## src/rtl/arm7tdmi_operand2_seq.sv

```systemverilog
// Operand-2 sequencer for an ARM7TDMI-style data-processing datapath.
// Accepts one request, optionally reads Rs for a register-specified shift,
// then forms operand 2 and the shifter carry. An external barrel shifter is
// used only where the architecture needs real shifting; all special cases
// (amount 0, amounts of 32 and above, unrotated immediates) are generated here.
module arm7tdmi_operand2_seq (
  input  logic        clk,
  input  logic        rst,
  input  logic        req_valid,
  output logic        req_ready,
  input  logic        req_imm,
  input  logic        req_reg_shift,
  input  logic [31:0] req_rm_data,
  input  logic [7:0]  req_imm8,
  input  logic [3:0]  req_rot,
  input  logic [1:0]  req_shift_type,
  input  logic [4:0]  req_shift_imm,
  input  logic [3:0]  req_rs_idx,
  input  logic        req_carry_in,
  output logic        rs_rd_en,
  output logic [3:0]  rs_addr,
  input  logic [31:0] rs_data,
  output logic [31:0] sh_data,
  output logic [1:0]  sh_type,
  output logic [4:0]  sh_amount,
  output logic        sh_carry,
  input  logic [31:0] sh_result,
  input  logic        sh_carry_out,
  output logic        op2_valid,
  input  logic        op2_ready,
  output logic [31:0] op2_data,
  output logic        op2_carry,
  output logic        busy
);

  typedef enum logic [1:0] {StIdle, StRsRead, StExec, StHold} state_e;

  localparam logic [1:0] ShLsl = 2'b00;
  localparam logic [1:0] ShLsr = 2'b01;
  localparam logic [1:0] ShAsr = 2'b10;
  localparam logic [1:0] ShRor = 2'b11;

  state_e      r_state;
  state_e      w_state_next;
  state_e      w_accept_next;
  logic        w_accept;

  logic        r_imm;
  logic        r_reg_shift;
  logic [31:0] r_rm;
  logic [7:0]  r_imm8;
  logic [3:0]  r_rot;
  logic [1:0]  r_type;
  logic [4:0]  r_shimm;
  logic [3:0]  r_rs_idx;
  logic        r_cin;
  logic [7:0]  r_amt;
  logic [31:0] r_op2_data;
  logic        r_op2_carry;

  logic        w_use_sh;
  logic        w_carry_from_msb;
  logic [31:0] w_loc_data;
  logic        w_loc_carry;
  logic        w_unused_rs;

  // Only the low byte of Rs is a shift amount.
  assign w_unused_rs = ^rs_data[31:8];

  assign req_ready = (r_state == StIdle) || ((r_state == StHold) && op2_ready);
  assign w_accept  = req_valid && req_ready;
  assign w_accept_next = (req_reg_shift && !req_imm) ? StRsRead : StExec;

  assign rs_rd_en  = (r_state == StRsRead);
  assign rs_addr   = r_rs_idx;
  assign op2_valid = (r_state == StHold);
  assign busy      = (r_state != StIdle);
  assign op2_data  = r_op2_data;
  assign op2_carry = r_op2_carry;

  // State register.
  always_ff @(posedge clk or posedge rst) begin
    if (rst) begin
      r_state <= StIdle;
    end else begin
      r_state <= w_state_next;
    end
  end

  // Next-state logic; a HOLD that drains can accept the next request in the same cycle.
  always_comb begin
    w_state_next = r_state;
    unique case (r_state)
      StIdle:   if (w_accept) w_state_next = w_accept_next;
      StRsRead: w_state_next = StExec;
      StExec:   w_state_next = StHold;
      StHold: begin
        if (op2_ready) w_state_next = req_valid ? w_accept_next : StIdle;
      end
      default:  w_state_next = StIdle;
    endcase
  end

  // Request capture and Rs amount capture.
  always_ff @(posedge clk or posedge rst) begin
    if (rst) begin
      r_imm       <= 1'b0;
      r_reg_shift <= 1'b0;
      r_rm        <= '0;
      r_imm8      <= '0;
      r_rot       <= '0;
      r_type      <= '0;
      r_shimm     <= '0;
      r_rs_idx    <= '0;
      r_cin       <= 1'b0;
      r_amt       <= '0;
    end else begin
      if (w_accept) begin
        r_imm       <= req_imm;
        r_reg_shift <= req_reg_shift;
        r_rm        <= req_rm_data;
        r_imm8      <= req_imm8;
        r_rot       <= req_rot;
        r_type      <= req_shift_type;
        r_shimm     <= req_shift_imm;
        r_rs_idx    <= req_rs_idx;
        r_cin       <= req_carry_in;
      end
      if (r_state == StRsRead) r_amt <= rs_data[7:0];
    end
  end

  // Decode the captured request into either a shifter command or a local result.
  always_comb begin
    sh_data          = r_rm;
    sh_type          = r_type;
    sh_amount        = r_shimm;
    sh_carry         = r_cin;
    w_use_sh         = 1'b0;
    w_carry_from_msb = 1'b0;
    w_loc_data       = r_rm;
    w_loc_carry      = r_cin;
    if (r_imm) begin
      if (r_rot == 4'd0) begin
        w_loc_data  = {24'd0, r_imm8};
        w_loc_carry = r_cin;
      end else begin
        // Rotated immediate: carry is bit 31 of the rotated value.
        sh_data          = {24'd0, r_imm8};
        sh_type          = ShRor;
        sh_amount        = {r_rot, 1'b0};
        w_use_sh         = 1'b1;
        w_carry_from_msb = 1'b1;
      end
    end else if (!r_reg_shift) begin
      if (r_shimm == 5'd0) begin
        unique case (r_type)
          ShLsl: begin
            w_loc_data  = r_rm;
            w_loc_carry = r_cin;
          end
          ShLsr: begin
            w_loc_data  = 32'd0;
            w_loc_carry = r_rm[31];
          end
          ShAsr: begin
            w_loc_data  = {32{r_rm[31]}};
            w_loc_carry = r_rm[31];
          end
          default: begin
            // ROR #0 encodes RRX; the shifter performs it with amount 0.
            sh_type   = ShRor;
            sh_amount = 5'd0;
            w_use_sh  = 1'b1;
          end
        endcase
      end else begin
        w_use_sh = 1'b1;
      end
    end else begin
      sh_amount = r_amt[4:0];
      if (r_amt == 8'd0) begin
        w_loc_data  = r_rm;
        w_loc_carry = r_cin;
      end else if (r_amt < 8'd32) begin
        w_use_sh = 1'b1;
      end else begin
        unique case (r_type)
          ShLsl: begin
            w_loc_data  = 32'd0;
            w_loc_carry = (r_amt == 8'd32) ? r_rm[0] : 1'b0;
          end
          ShLsr: begin
            w_loc_data  = 32'd0;
            w_loc_carry = (r_amt == 8'd32) ? r_rm[31] : 1'b0;
          end
          ShAsr: begin
            w_loc_data  = {32{r_rm[31]}};
            w_loc_carry = r_rm[31];
          end
          default: begin
            if (r_amt[4:0] == 5'd0) begin
              w_loc_data  = r_rm;
              w_loc_carry = r_rm[31];
            end else begin
              w_use_sh = 1'b1;
            end
          end
        endcase
      end
    end
  end

  // Result register, loaded in EXEC and held through HOLD.
  always_ff @(posedge clk or posedge rst) begin
    if (rst) begin
      r_op2_data  <= '0;
      r_op2_carry <= 1'b0;
    end else if (r_state == StExec) begin
      if (w_use_sh) begin
        r_op2_data  <= sh_result;
        r_op2_carry <= w_carry_from_msb ? sh_result[31] : sh_carry_out;
      end else begin
        r_op2_data  <= w_loc_data;
        r_op2_carry <= w_loc_carry;
      end
    end
  end

endmodule
```

## config.mk

```make
export PLATFORM = asap7
export DESIGN_NAME = arm7tdmi_operand2_seq
export DESIGN_NICKNAME = d
export VERILOG_FILES = /design/src/rtl/arm7tdmi_operand2_seq.sv
export SDC_FILE = /design/constraint.sdc
export NUM_CORES = 1
export LEC_CHECK = 0
export ABC_AREA = 1
export BUFFER_PORTS_ARGS = -buffer_cell BUFx4_ASAP7_75t_R
export CAP_MARGIN = 20
export CORE_UTILIZATION = 55
export CORNER = TC
export DETAILED_ROUTE_END_ITERATION = 12
export PLACE_DENSITY = 0.83
export SETUP_SLACK_MARGIN = 15.0
export SYNTH_ARGS = -nofsm -noshare
export SYNTH_HDL_FRONTEND = slang
export SYNTH_SLANG_ARGS = --single-unit
```

## constraint.sdc

```tcl
# times in ps, capacitances in fF
create_clock -name clk -period 370 [get_ports clk]
set_input_delay 0 -clock clk [delete_from_list [all_inputs] [get_ports clk]]
set_output_delay 0 -clock clk [all_outputs]
set_load 10 [all_outputs]
```

# Yosys cells after proc, flatten, opt, wreduce, memory -nomap -nowiden
# Index checks and enable logic that the tools add are counted.
# totals
reg_bits,101
input_bits,127
out_inout_bits,81
elab_cells,86
# op_classes
n_lt_le_gt_ge,1
n_eq_ne,8
mux,48
reduce_logical,16
# ops
cell,n
two-way mux 32 bit,9
one-hot mux 32 bit (2 select lines),2
two-way mux 5 bit,5
two-way mux 1 bit,21
two-way mux 2 bit,9
zero test 5 bit,2
== test 8 x 6 -> 1 bit (second input constant),1
zero test 8 bit,1
< comparator 8 x 6 -> 1 bit (second input constant),1
one-hot mux 2 bit (4 select lines),1
== test 2 bit (second input constant),3
== test 2 x 1 -> 1 bit (second input constant),2
zero test 2 bit,2
zero test 4 bit,1
OR reduction 2 bit,2
logical AND 1 bit,3
one-hot mux 1 bit (3 select lines),1
OR reduction 3 bit,1
!= test 2 x 1 -> 1 bit (second input constant),1
!= test 2 bit (second input constant),1
AND reduction 2 bit,1
nonzero test 2 bit,1
zero test 1 bit,1
logical OR 1 bit,1

# Logic depth before layout (Yosys ltp)
# Gate-level depths: netlist (run 1).
# logic_depth
depth_word,8
depth_mapped,11
ltp_nobuf,9

# Worst setup path after synthesis (run 1)
# No wires, ideal clock.
# synth_path
path_type,register -> register
from,register r_amt[4]
to,"register r_op2_data[18], in the netlist op2_data[18]"
setup_ps,23.1
t_arrival_ps,241.6
t_required_ps,346.9
setup_slack_ps,105.2
path_stages_with_launch,10
n_path_buf,2
synth_period_minus_slack_ps,264.8
cell_sequence,DFFASRHQNx1 -> NAND3x1 -> NOR2x2 -> INVx1 -> AOI21x1 -> OAI21x1 -> BUFx6f -> BUFx6f -> AOI21x1 -> OAI21x1
# synth_via
elab_chain_cells,8
# synth_rtl
element,line,source
"start, declared",57,logic [7:0] r_amt;
"start signal, assigned",129,if (r_state == StRsRead) r_amt <= rs_data[7:0];
branches (longest 7 deep; another with < comparator 8 x 6 -> 1 bit),n/a,
two-way mux 32 bit *,220,if (w_use_sh) begin
"end signal, assigned",221,r_op2_data <= sh_result;
"end signal, assigned",224,r_op2_data <= w_loc_data;
"end, declared",58,logic [31:0] r_op2_data;
# Mark *: on every way between the ends.
# A chain may end at the register's enable or synchronous reset.

# Worst setup path in the final report (run 1)
# layout_path
from,register r_type[1]
to,"register r_op2_data[18], in the netlist op2_data[18]"
# layout_via
elab_chain_cells,8
# layout_rtl
element,line,source
"start, declared",53,logic [1:0] r_type;
"start signal, assigned",124,r_type <= req_shift_type;
== test 2 x 1 -> 1 bit (tied with other cells),"157, 188",
OR reduction 2 bit (no source line) / OR reduction 3 bit (equally long branches),n/a,
one-hot mux 32 bit (2 select lines) / two-way mux 1 bit (equally long branches),188,unique case (r_type)
two-way mux 32 bit / two-way mux 1 bit (equally long branches),185,end else if (r_amt < 8'd32) begin
two-way mux 32 bit / two-way mux 1 bit (equally long branches),182,if (r_amt == 8'd0) begin
two-way mux 32 bit / two-way mux 1 bit (equally long branches),155,end else if (!r_reg_shift) begin
two-way mux 32 bit / two-way mux 1 bit (equally long branches),143,if (r_imm) begin
two-way mux 32 bit *,220,
# Every way passes the cells marked *; elsewhere a longest branch is shown, timed or not.

==> results of run 1 <==
## per-stage QoR
stage | hold slack (ps) | setup WS [ps] | cells
floorplan | 7.52 | 102 | 872
detailed placement | 32.3 | 45.3 | 1112
global route | 0.572 | 13.6 | 1435
finish | 3.12 | 26.4 | 1435
CTS | -43.4 | 16.2 | 1356
global placement | 32.1 | 49.8 | 1112
## worst paths after layout
check,startpoint,endpoint,slack (ps),cells after the start
setup / recovery,r_type[1],op2_data[18],26,8
hold / removal,req_imm,r_state[0],3,5
min in group asynchronous,rst,r_amt[5],8,5
max in group asynchronous,rst,op2_data[15],251,6
hold reg to reg,op2_data[27],op2_data[27],67,2
setup reg to reg,r_type[1],op2_data[18],26,8
## cells by family (layout without fill, tap and decap cells)
logic type | count (synthesis) | count (layout) | synth area share
compound gates | 314 | 314 | 0.320
xor+xnor | 1 | 1 | 0.00159
buf+inv | 151 | 616 | 0.113
flops | 101 | 101 | 0.379
other cells | 1 | 101 | 0.000433
simple gates | 204 | 204 | 0.187
## layer usage
metal  track usage  up-vias  wire length [um]
M7               0        -                 0
M1               -     3511                 -
M5          0.0417        0               110
M2           0.293     4788               865
M6               0        0                 0
M3           0.268      698              1330
M4          0.0323      115               315
## flip-flops by register name, indices dropped and copies added (netlist names), 2 cells and up
| signal | flops |
|---|---|
| op2_data | 32 |
| r_amt | 8 |
| r_imm8 | 8 |
| r_rm | 32 |
| r_rot | 4 |
| r_shimm | 5 |
| r_state | 2 |
| r_type | 2 |
| rs_addr | 4 |
## worst register-to-register path, stage by stage (launching register included)
cell,delay [ps]
DFFASRHQNx1,100
INVx2,30
AO21x1,29
OAI21x1,15
OAI21x1,40
INVx8,47
OAI21x1,27
BUFx2,26
OAI21x1,12
## cell type report
type | instances | area (um2) | share of cell area
Timing Repair Buffer | 515 | 43.9 | 0.299
Multi-Input combinational cell | 519 | 51.4 | 0.350
Clock inverter | 4 | 0.554 | 0.00377
Tie cell | 101 | 4.42 | 0.0301
Tap cell | 98 | 2.86 | 0.0195
Clock buffer | 12 | 1.37 | 0.00933
Inverter | 85 | 3.99 | 0.0272
Sequential cell | 101 | 38.3 | 0.261
## power by group through the flow
stage,Combinational (mW),Clock (mW),Sequential (mW)
after global placement,2.28,0,0.725
after detailed placement,2.29,0,0.727
final,2.51,0.185,0.720
after CTS,2.45,0.186,0.717
after global routing,2.60,0.195,0.730
after floorplan,2.04,0,0.670
## timing repair
item,CTS,global route
gates resized for setup,0,2
setup endpoints to repair,0,8
setup buffers,0,2
hold buffers,228,77
endpoints found under the hold margin,144,68
## cell usage after synthesis (all sizes together)
master     count
OA211          2
TIEHI          1
OA21          22
XOR2           1
AO21         137
AND3           1
INV           85
DFFASRHQN    101
NOR2         162
OAI22          1
NAND3          3
AND2          23
OR3            2
BUF           66
OAI21        107
NOR3           3
NAND2         10
AOI21         45
==> impl_metrics.json, run 1 <==
{
  "crit_family": "compound AO/OA/AOI/OAI gates",
  "critPathBufInv": 3,
  "area_growth_pct": 45.2,
  "synth.avg_cell_area_um2": 0.131,
  "tightest_slew_ps": 155,
  "clkSinkCount": 101,
  "clockBufferDepth": 2,
  "fillers": 785,
  "core_area_um2": 179,
  "irDropWorstVdd_mv": 7.25,
  "wl_um": 2620,
  "worstPathRequired_ps": 420,
  "drtIter0Drc": 214,
  "switching_power_mw": 1.82,
  "setup_viol": 0,
  "portBuffers": 183,
  "diodes": 0,
  "power_frac_seq": 0.211,
  "cp-start-kind": "flop",
  "p_int_mw": 1.60,
  "worstPathCellList": "INVx2 -> AO21x1 -> OAI21x1 -> OAI21x1 -> INVx8 -> OAI21x1 -> BUFx2 -> OAI21x1",
  "ant_nets": 0,
  "power_frac_comb": 0.735,
  "routedWlPerCell_um": 1.83,
  "die_h_um": 15.6,
  "clk_latency_ps": 68,
  "clockRootBuffer": "BUFx4",
  "synth.top_cell.area_share": 0.379,
  "yosysUniqueCellTypes": 35,
  "mostFrequentLayoutCells": "BUFx2 (306), BUFx4 (192), NOR2x1 (159), AO21x1 (137), OAI21x1 (107)",
  "yosysWarnings": 1,
  "synthTopCellsByArea": "DFFASRHQNx1 (38%), NOR2x1 (14%), OAI21x1 (12%)",
  "dr.pass1.iters": 4,
  "syn_area_um2": 101,
  "grt_pass1_wl_um": 4100,
  "max_freq_mhz": 2910,
  "placementRows": 49,
  "tns_ps": 0,
  "crit_type": "reg -> reg",
  "slew_viol_final": 0,
  "cts-buffers-inserted": 9,
  "vias": 9112,
  "path_max_fanout": 31,
  "hp-class": "in -> reg",
  "worstPathArrival_ps": 394,
  "syn-instance-count": 772,
  "max_cap_viol_count": 0,
  "max_stage_delay_ps": 100,
  "fin_util": 0.822,
  "layout_min_cycle_time_ps": 344,
  "p_sw_frac": 0.533,
  "synth-seq-cells": 101,
  "endpoint_kind": "flop",
  "stdcell_area_um2": 147,
  "path_clk_slew_ps": 31,
  "seq_area_frac_synth": 0.379,
  "pwr-share-clk": 0.054,
  "die_x_um": 15.6,
  "final_nets": 1459,
  "tritoncts": "built",
  "ioPinCount": 208,
  "grt_max_degree": 59,
  "slew_headroom": 0.517,
  "gp_congestion": 0.541,
  "htreeDepth": 3,
  "post-route-drc-count": 0,
  "layout_commonest_cell": "BUFx2",
  "synth_area_leader_cell": "DFFASRHQNx1",
  "start_util": 0.566,
  "hpwlAfterDp_um": 1650,
  "status": "complete, no violations",
  "grt_use_total": 0.130,
  "worst_path_max_delay_cell": "DFFASRHQNx1",
  "hold_viol_final": 0,
  "crit_top_cell": "OAI21x1",
  "finalCritPeriodShare": 0.929,
  "place_area_um2": 122,
  "fin_worst_skew_ps": 5.38,
  "vias_per_cell": 6.35,
  "p_leak_nw": 107,
  "gr-total-overflow": 0,
  "drive_gt1_frac": 0.445,
  "grt_pass1_vias": 8349,
  "dieArea_um2": 242,
  "p_per_area_mw_per_mm2": 23300,
  "rsz0062_at_grt": "no",
  "power_mw": 3.42
}
Note: power is estimated with default switching activity, not from simulation.
==> inputs of run 2 (changes only) <==
--- a/config.mk
+++ b/config.mk
@@ -12,6 +12,7 @@
 export CORNER = TC
 export DETAILED_ROUTE_END_ITERATION = 12
 export PLACE_DENSITY = 0.83
+export REMOVE_ABC_BUFFERS = 1
 export SETUP_SLACK_MARGIN = 15.0
 export SYNTH_ARGS = -nofsm -noshare
 export SYNTH_HDL_FRONTEND = slang
==> impl_metrics.json, run 2 (synthesis gave the netlist of run 1 again) <==
{
  "status": "complete, no violations",
  "clockBufferDepth": 2,
  "grt_max_degree": 56,
  "final_nets": 1462,
  "wl_um": 2780,
  "area_growth_pct": 45.1,
  "whs_path_depth": 5,
  "hp-class": "in -> reg",
  "clk_latency_ps": 69,
  "vias": 9401,
  "irDropWorstVdd_mv": 6.67,
  "setup_viol": 0,
  "gp_congestion": 0.552,
  "path_max_fanout": 20,
  "cts-buffers-inserted": 9,
  "max_cap_viol_count": 0,
  "grt_use_total": 0.132,
  "worstPathRequired_ps": 370,
  "worstPathCellList": "AND2x2 -> NAND3x1 -> NAND2x2 -> INVx1 -> BUFx6f -> NOR2x1 -> AO21x1 -> BUFx4",
  "crit_type": "reg -> out",
  "worst_path_max_delay_cell": "DFFASRHQNx1",
  "vias_per_cell": 6.54,
  "grt_pass1_wl_um": 4160,
  "die_h_um": 15.6,
  "hold_end": "r_state[0]",
  "fin_worst_skew_ps": 5.79,
  "clkSinkCount": 101,
  "clockRootBuffer": "BUFx4",
  "die_x_um": 15.6,
  "layout_min_cycle_time_ps": 345,
  "path_clk_slew_ps": 32,
  "diodes": 0,
  "slew_headroom": 0.539,
  "grt_pass1_vias": 8589,
  "finalCritPeriodShare": 0.932,
  "register_area_um2": 38.3,
  "hp-start": "op2_ready",
  "htreeDepth": 3,
  "routedWlPerCell_um": 1.94,
  "mostFrequentLayoutCells": "BUFx2 (305), BUFx4 (192), NOR2x1 (159), AO21x1 (137), OAI21x1 (107)",
  "cp-start-kind": "flop",
  "portBuffers": 183,
  "fin_hold_ws_ps": 3.57,
  "multi_input_area_um2": 51.4,
  "ant_nets": 0,
  "hpwlAfterDp_um": 1600,
  "rsz0062_at_grt": "no",
  "tritoncts": "built",
  "worstPathArrival_ps": 345,
  "startpoint": "r_rot[1]",
  "gr-total-overflow": 0,
  "fillers": 736,
  "max_freq_mhz": 2900,
  "max_stage_delay_ps": 73,
  "slew_viol_final": 0,
  "r2r_cells": 8,
  "reg2reg_to": "op2_data[15]",
  "rrSetupSlack_ps": 26,
  "hold_viol_final": 0,
  "core_area_um2": 179,
  "tightest_slew_ps": 147,
  "dieArea_um2": 242,
  "dr.pass1.iters": 4,
  "start_util": 0.566,
  "p_per_area_mw_per_mm2": 23300,
  "tns_ps": 0,
  "placementRows": 49,
  "ioPinCount": 208,
  "drive_gt1_frac": 0.446,
  "timing.rr.start": "r_type[0]",
  "layout_commonest_cell": "BUFx2",
  "drtIter0Drc": 184,
  "post-route-drc-count": 0,
  "endpoint_kind": "output port",
  "p_leak_nw": 108
}
-- run 2: cell count changes in the layout (fill, tap and decap cells not counted), sizes merged --
| cell | delta |
|---|---|
| BUF | +2 |
| INV | +2 |
| CKINVDC | -1 |
-- run 2: timing repair --
| action | in CTS | in global routing |
|---|---|---|
| hold buffers | 229 | 75 |
| endpoints found under the hold margin | 147 | 71 |
| endpoints found under the setup margin | 0 | 9 |
| resized for setup | 0 | 4 |
| setup buffers | 0 | 5 |
-- run 2: cell type report --
class,count,area share
Timing Repair Buffer,518,0.301
Tap cell,98,0.0195
Inverter,85,0.0272
Tie cell,101,0.0301
Multi-Input combinational cell,519,0.350
Clock inverter,5,0.00278
Sequential cell,101,0.261
Clock buffer,11,0.00815
-- run 2: through the flow --
step / utilization / total power, mW / area, um2 / worst slack (ps) / std cells
2_1_floorplan: - / 2.56 / 98.1 / -330 / 806
3_3_place_gp: 0.686 / 2.99 / 122 / 51.6 / 1113
3_5_place_dp: 0.686 / 3.01 / 122 / 46.3 / 1113
4_1_cts: 0.788 / 3.33 / 141 / 15.7 / 1358
5_1_grt: 0.822 / 3.53 / 147 / 17.3 / 1438
6_report: 0.822 / 3.42 / 147 / 25.0 / 1438
-- run 2: worst max path at each step --
stage / endpoint / cells past startpoint
6_report: sh_data[4] / 8
5_1_grt: op2_data[15] / 9
4_1_cts: sh_data[1] / 8
3_5_place_dp: op2_data[22] / 7
3_3_place_gp: op2_data[22] / 7
2_1_floorplan: op2_data[0] / 6
-- run 2: power by group --
group / leakage, nW / switching (mW) / internal, mW
clock network: 1.91 / 0.115 / 0.0645
logic: 88.4 / 1.54 / 0.982
registers: 17.3 / 0.178 / 0.542
total: 108 / 1.83 / 1.59
-- run 2: worst max-delay path, delay by kind of cell (launching register included) --
kind | cells | cell delay, ps
DFF | 1 | 73
buffers and inverters | 3 | 78
AOI/OAI and AO/OA | 1 | 25
and+or+nand+nor | 4 | 87
-- run 2: metal layers --
metal  global-route usage  wire length, um  vias to the layer above
M7                      0                0                        -
M6                      0                0                        0
M5                 0.0405              123                        0
M4                 0.0314              349                      121
M3                  0.296             1480                      805
M2                  0.273              834                     4958
M1                      -                -                     3517
==> inputs of run 3 (changes only) <==
--- a/config.mk
+++ b/config.mk
@@ -10,6 +10,8 @@
 export CAP_MARGIN = 20
 export CORE_UTILIZATION = 55
 export CORNER = TC
+export CTS_BUF_LIST = BUFx8_ASAP7_75t_R
+export CTS_CLUSTER_DIAMETER = 50
 export DETAILED_ROUTE_END_ITERATION = 12
 export PLACE_DENSITY = 0.83
 export REMOVE_ABC_BUFFERS = 1
==> constraint.sdc (replaced) <==
# times in ps, capacitances in fF
create_clock -name clk -period 330 [get_ports clk]
set_input_delay 0 -clock clk [delete_from_list [all_inputs] [get_ports clk]]
set_output_delay 0 -clock clk [all_outputs]
set_load 10 [all_outputs]
==> impl_metrics.json, run 3 (synthesis gave the netlist of run 1 again) <==
{
  "post-route-drc-count": 0,
  "route.m4.wl_um": 295,
  "tritoncts": "built",
  "violations": "negative hold slack",
  "start_util": 0.566,
  "slew_viol_final": 0,
  "vias": 8534,
  "setup_slack_ps": 22.9,
  "setup_viol": 0,
  "core_area_um2": 179,
  "layout_commonest_cell": "BUFx2",
  "grt_max_degree": 102,
  "gr-total-overflow": 0,
  "slew_headroom": 0.188,
  "ioPinCount": 208,
  "cp-start-kind": "flop",
  "grt_use_total": 0.128,
  "hp-class": "in -> async",
  "p_per_area_mw_per_mm2": 26300,
  "m3WireLength_um": 1260,
  "finalCritPeriodShare": 0.931,
  "fin_worst_skew_ps": 4.47,
  "gp_congestion": 0.564,
  "clk_latency_ps": 56,
  "grt_pass1_wl_um": 4020,
  "clkSinkCount": 101,
  "p_leak_nw": 102,
  "vias_per_cell": 6.38,
  "worstPathRequired_ps": 330,
  "diodes": 0,
  "layout_min_cycle_time_ps": 307,
  "m2_length_um": 790,
  "dieArea_um2": 242,
  "rsz0062_at_grt": "yes",
  "portBuffers": 183,
  "max_cap_viol_count": 0,
  "tightest_slew_ps": 260,
  "routedWlPerCell_um": 1.85,
  "grt_pass1_vias": 8240,
  "final_nets": 1361,
  "die_h_um": 15.6,
  "hold_viol_final": 11,
  "worstPathArrival_ps": 307,
  "drtIter0Drc": 172,
  "highest_layer": "M5",
  "ant_nets": 0,
  "hpwlAfterDp_um": 1590,
  "die_x_um": 15.6,
  "cts-buffers-inserted": 9,
  "clockBufferDepth": 2,
  "placementRows": 49,
  "fin_hold_ws_ps": -8.16,
  "crit_type": "reg -> out",
  "dr.pass1.iters": 4,
  "fin_util": 0.786,
  "tns_ps": 0,
  "pre_cts_ws_ps": 23.4,
  "area_growth_pct": 38.8,
  "path_max_fanout": 25,
  "htreeDepth": 3,
  "drive_gt1_frac": 0.401,
  "rrSetupSlack_ps": 28,
  "irDropWorstVdd_mv": 7.59,
  "clockRootBuffer": "BUFx8",
  "path_clk_slew_ps": 20,
  "endpoint_kind": "output port",
  "wl_um": 2470,
  "status": "finished with violations",
  "max_freq_mhz": 3260,
  "mostFrequentLayoutCells": "BUFx2 (199), BUFx4 (183), NOR2x1 (159), AO21x1 (137), OAI21x1 (107)"
}
## run 3: cell types whose count changed in the layout (fill, tap and decap cells not counted), sizes merged
cell,previous run,this run
BUF,529,428
## run 3: metrics by stage
step | total power [mW] | cell area, um2 | cells | hold slack (ps)
floorplan | 2.87 | 98.1 | 806 | 7.52
global placement | 3.36 | 123 | 1117 | 32.1
detailed placement | 3.38 | 123 | 1117 | 32.3
CTS | 3.68 | 140 | 1334 | 0.0936
global route | 3.81 | 140 | 1337 | 0.625
finish | 3.69 | 140 | 1337 | -8.16
## run 3: worst paths after layout
kind | from | endpoint | cells past startpoint
min in group clk | op2_ready | r_state[0] | 4
max in group asynchronous | rst | op2_data[15] | 4
min | rst | r_rot[1] | 4
max | r_rot[1] | sh_amount[0] | 6
min reg2reg | op2_data[24] | op2_data[24] | 2
max reg2reg | r_amt[6] | op2_data[26] | 9
## run 3: where the power goes
| part | internal (mW) | leakage, nW | switching (mW) |
|---|---|---|---|
| clock | 0.118 | 2.93 | 0.125 |
| sequential | 0.610 | 17.3 | 0.188 |
| combinational | 0.980 | 81.4 | 1.67 |
## run 3: repair_timing
action,4_1_cts,5_1_grt
endpoints found under the hold margin,131,0
pin swaps,0,1
endpoints found under the setup margin,19,30
setup buffers,2,3
resized for setup,6,3
hold buffers,199,0
## run 3: layout make-up
| type | instances | area, um2 |
|---|---|---|
| multi-input combinational | 519 | 51.4 |
| sequential | 101 | 38.3 |
| fill | 807 | 38.2 |
| timing repair buffer | 417 | 37.1 |
| tie | 101 | 4.42 |
| inverter | 85 | 4.05 |
| tap | 98 | 2.86 |
| clock buffer | 11 | 1.92 |
| clock inverter | 5 | 0.321 |
## run 3: metal layers
layer,vias to the layer above,global-route usage
M1,3315,-
M2,4489,0.275
M3,601,0.271
M4,129,0.0296
M5,0,0.0469
M6,0,0
M7,-,0
## run 3: critical path: stages, from the launching register on
cell and delay (ps):
DFFASRHQNx1 65, AND2x2 29, NAND3x1 22, NAND2x2 20
BUFx6f 31, OA211x2 44, BUFx4 37
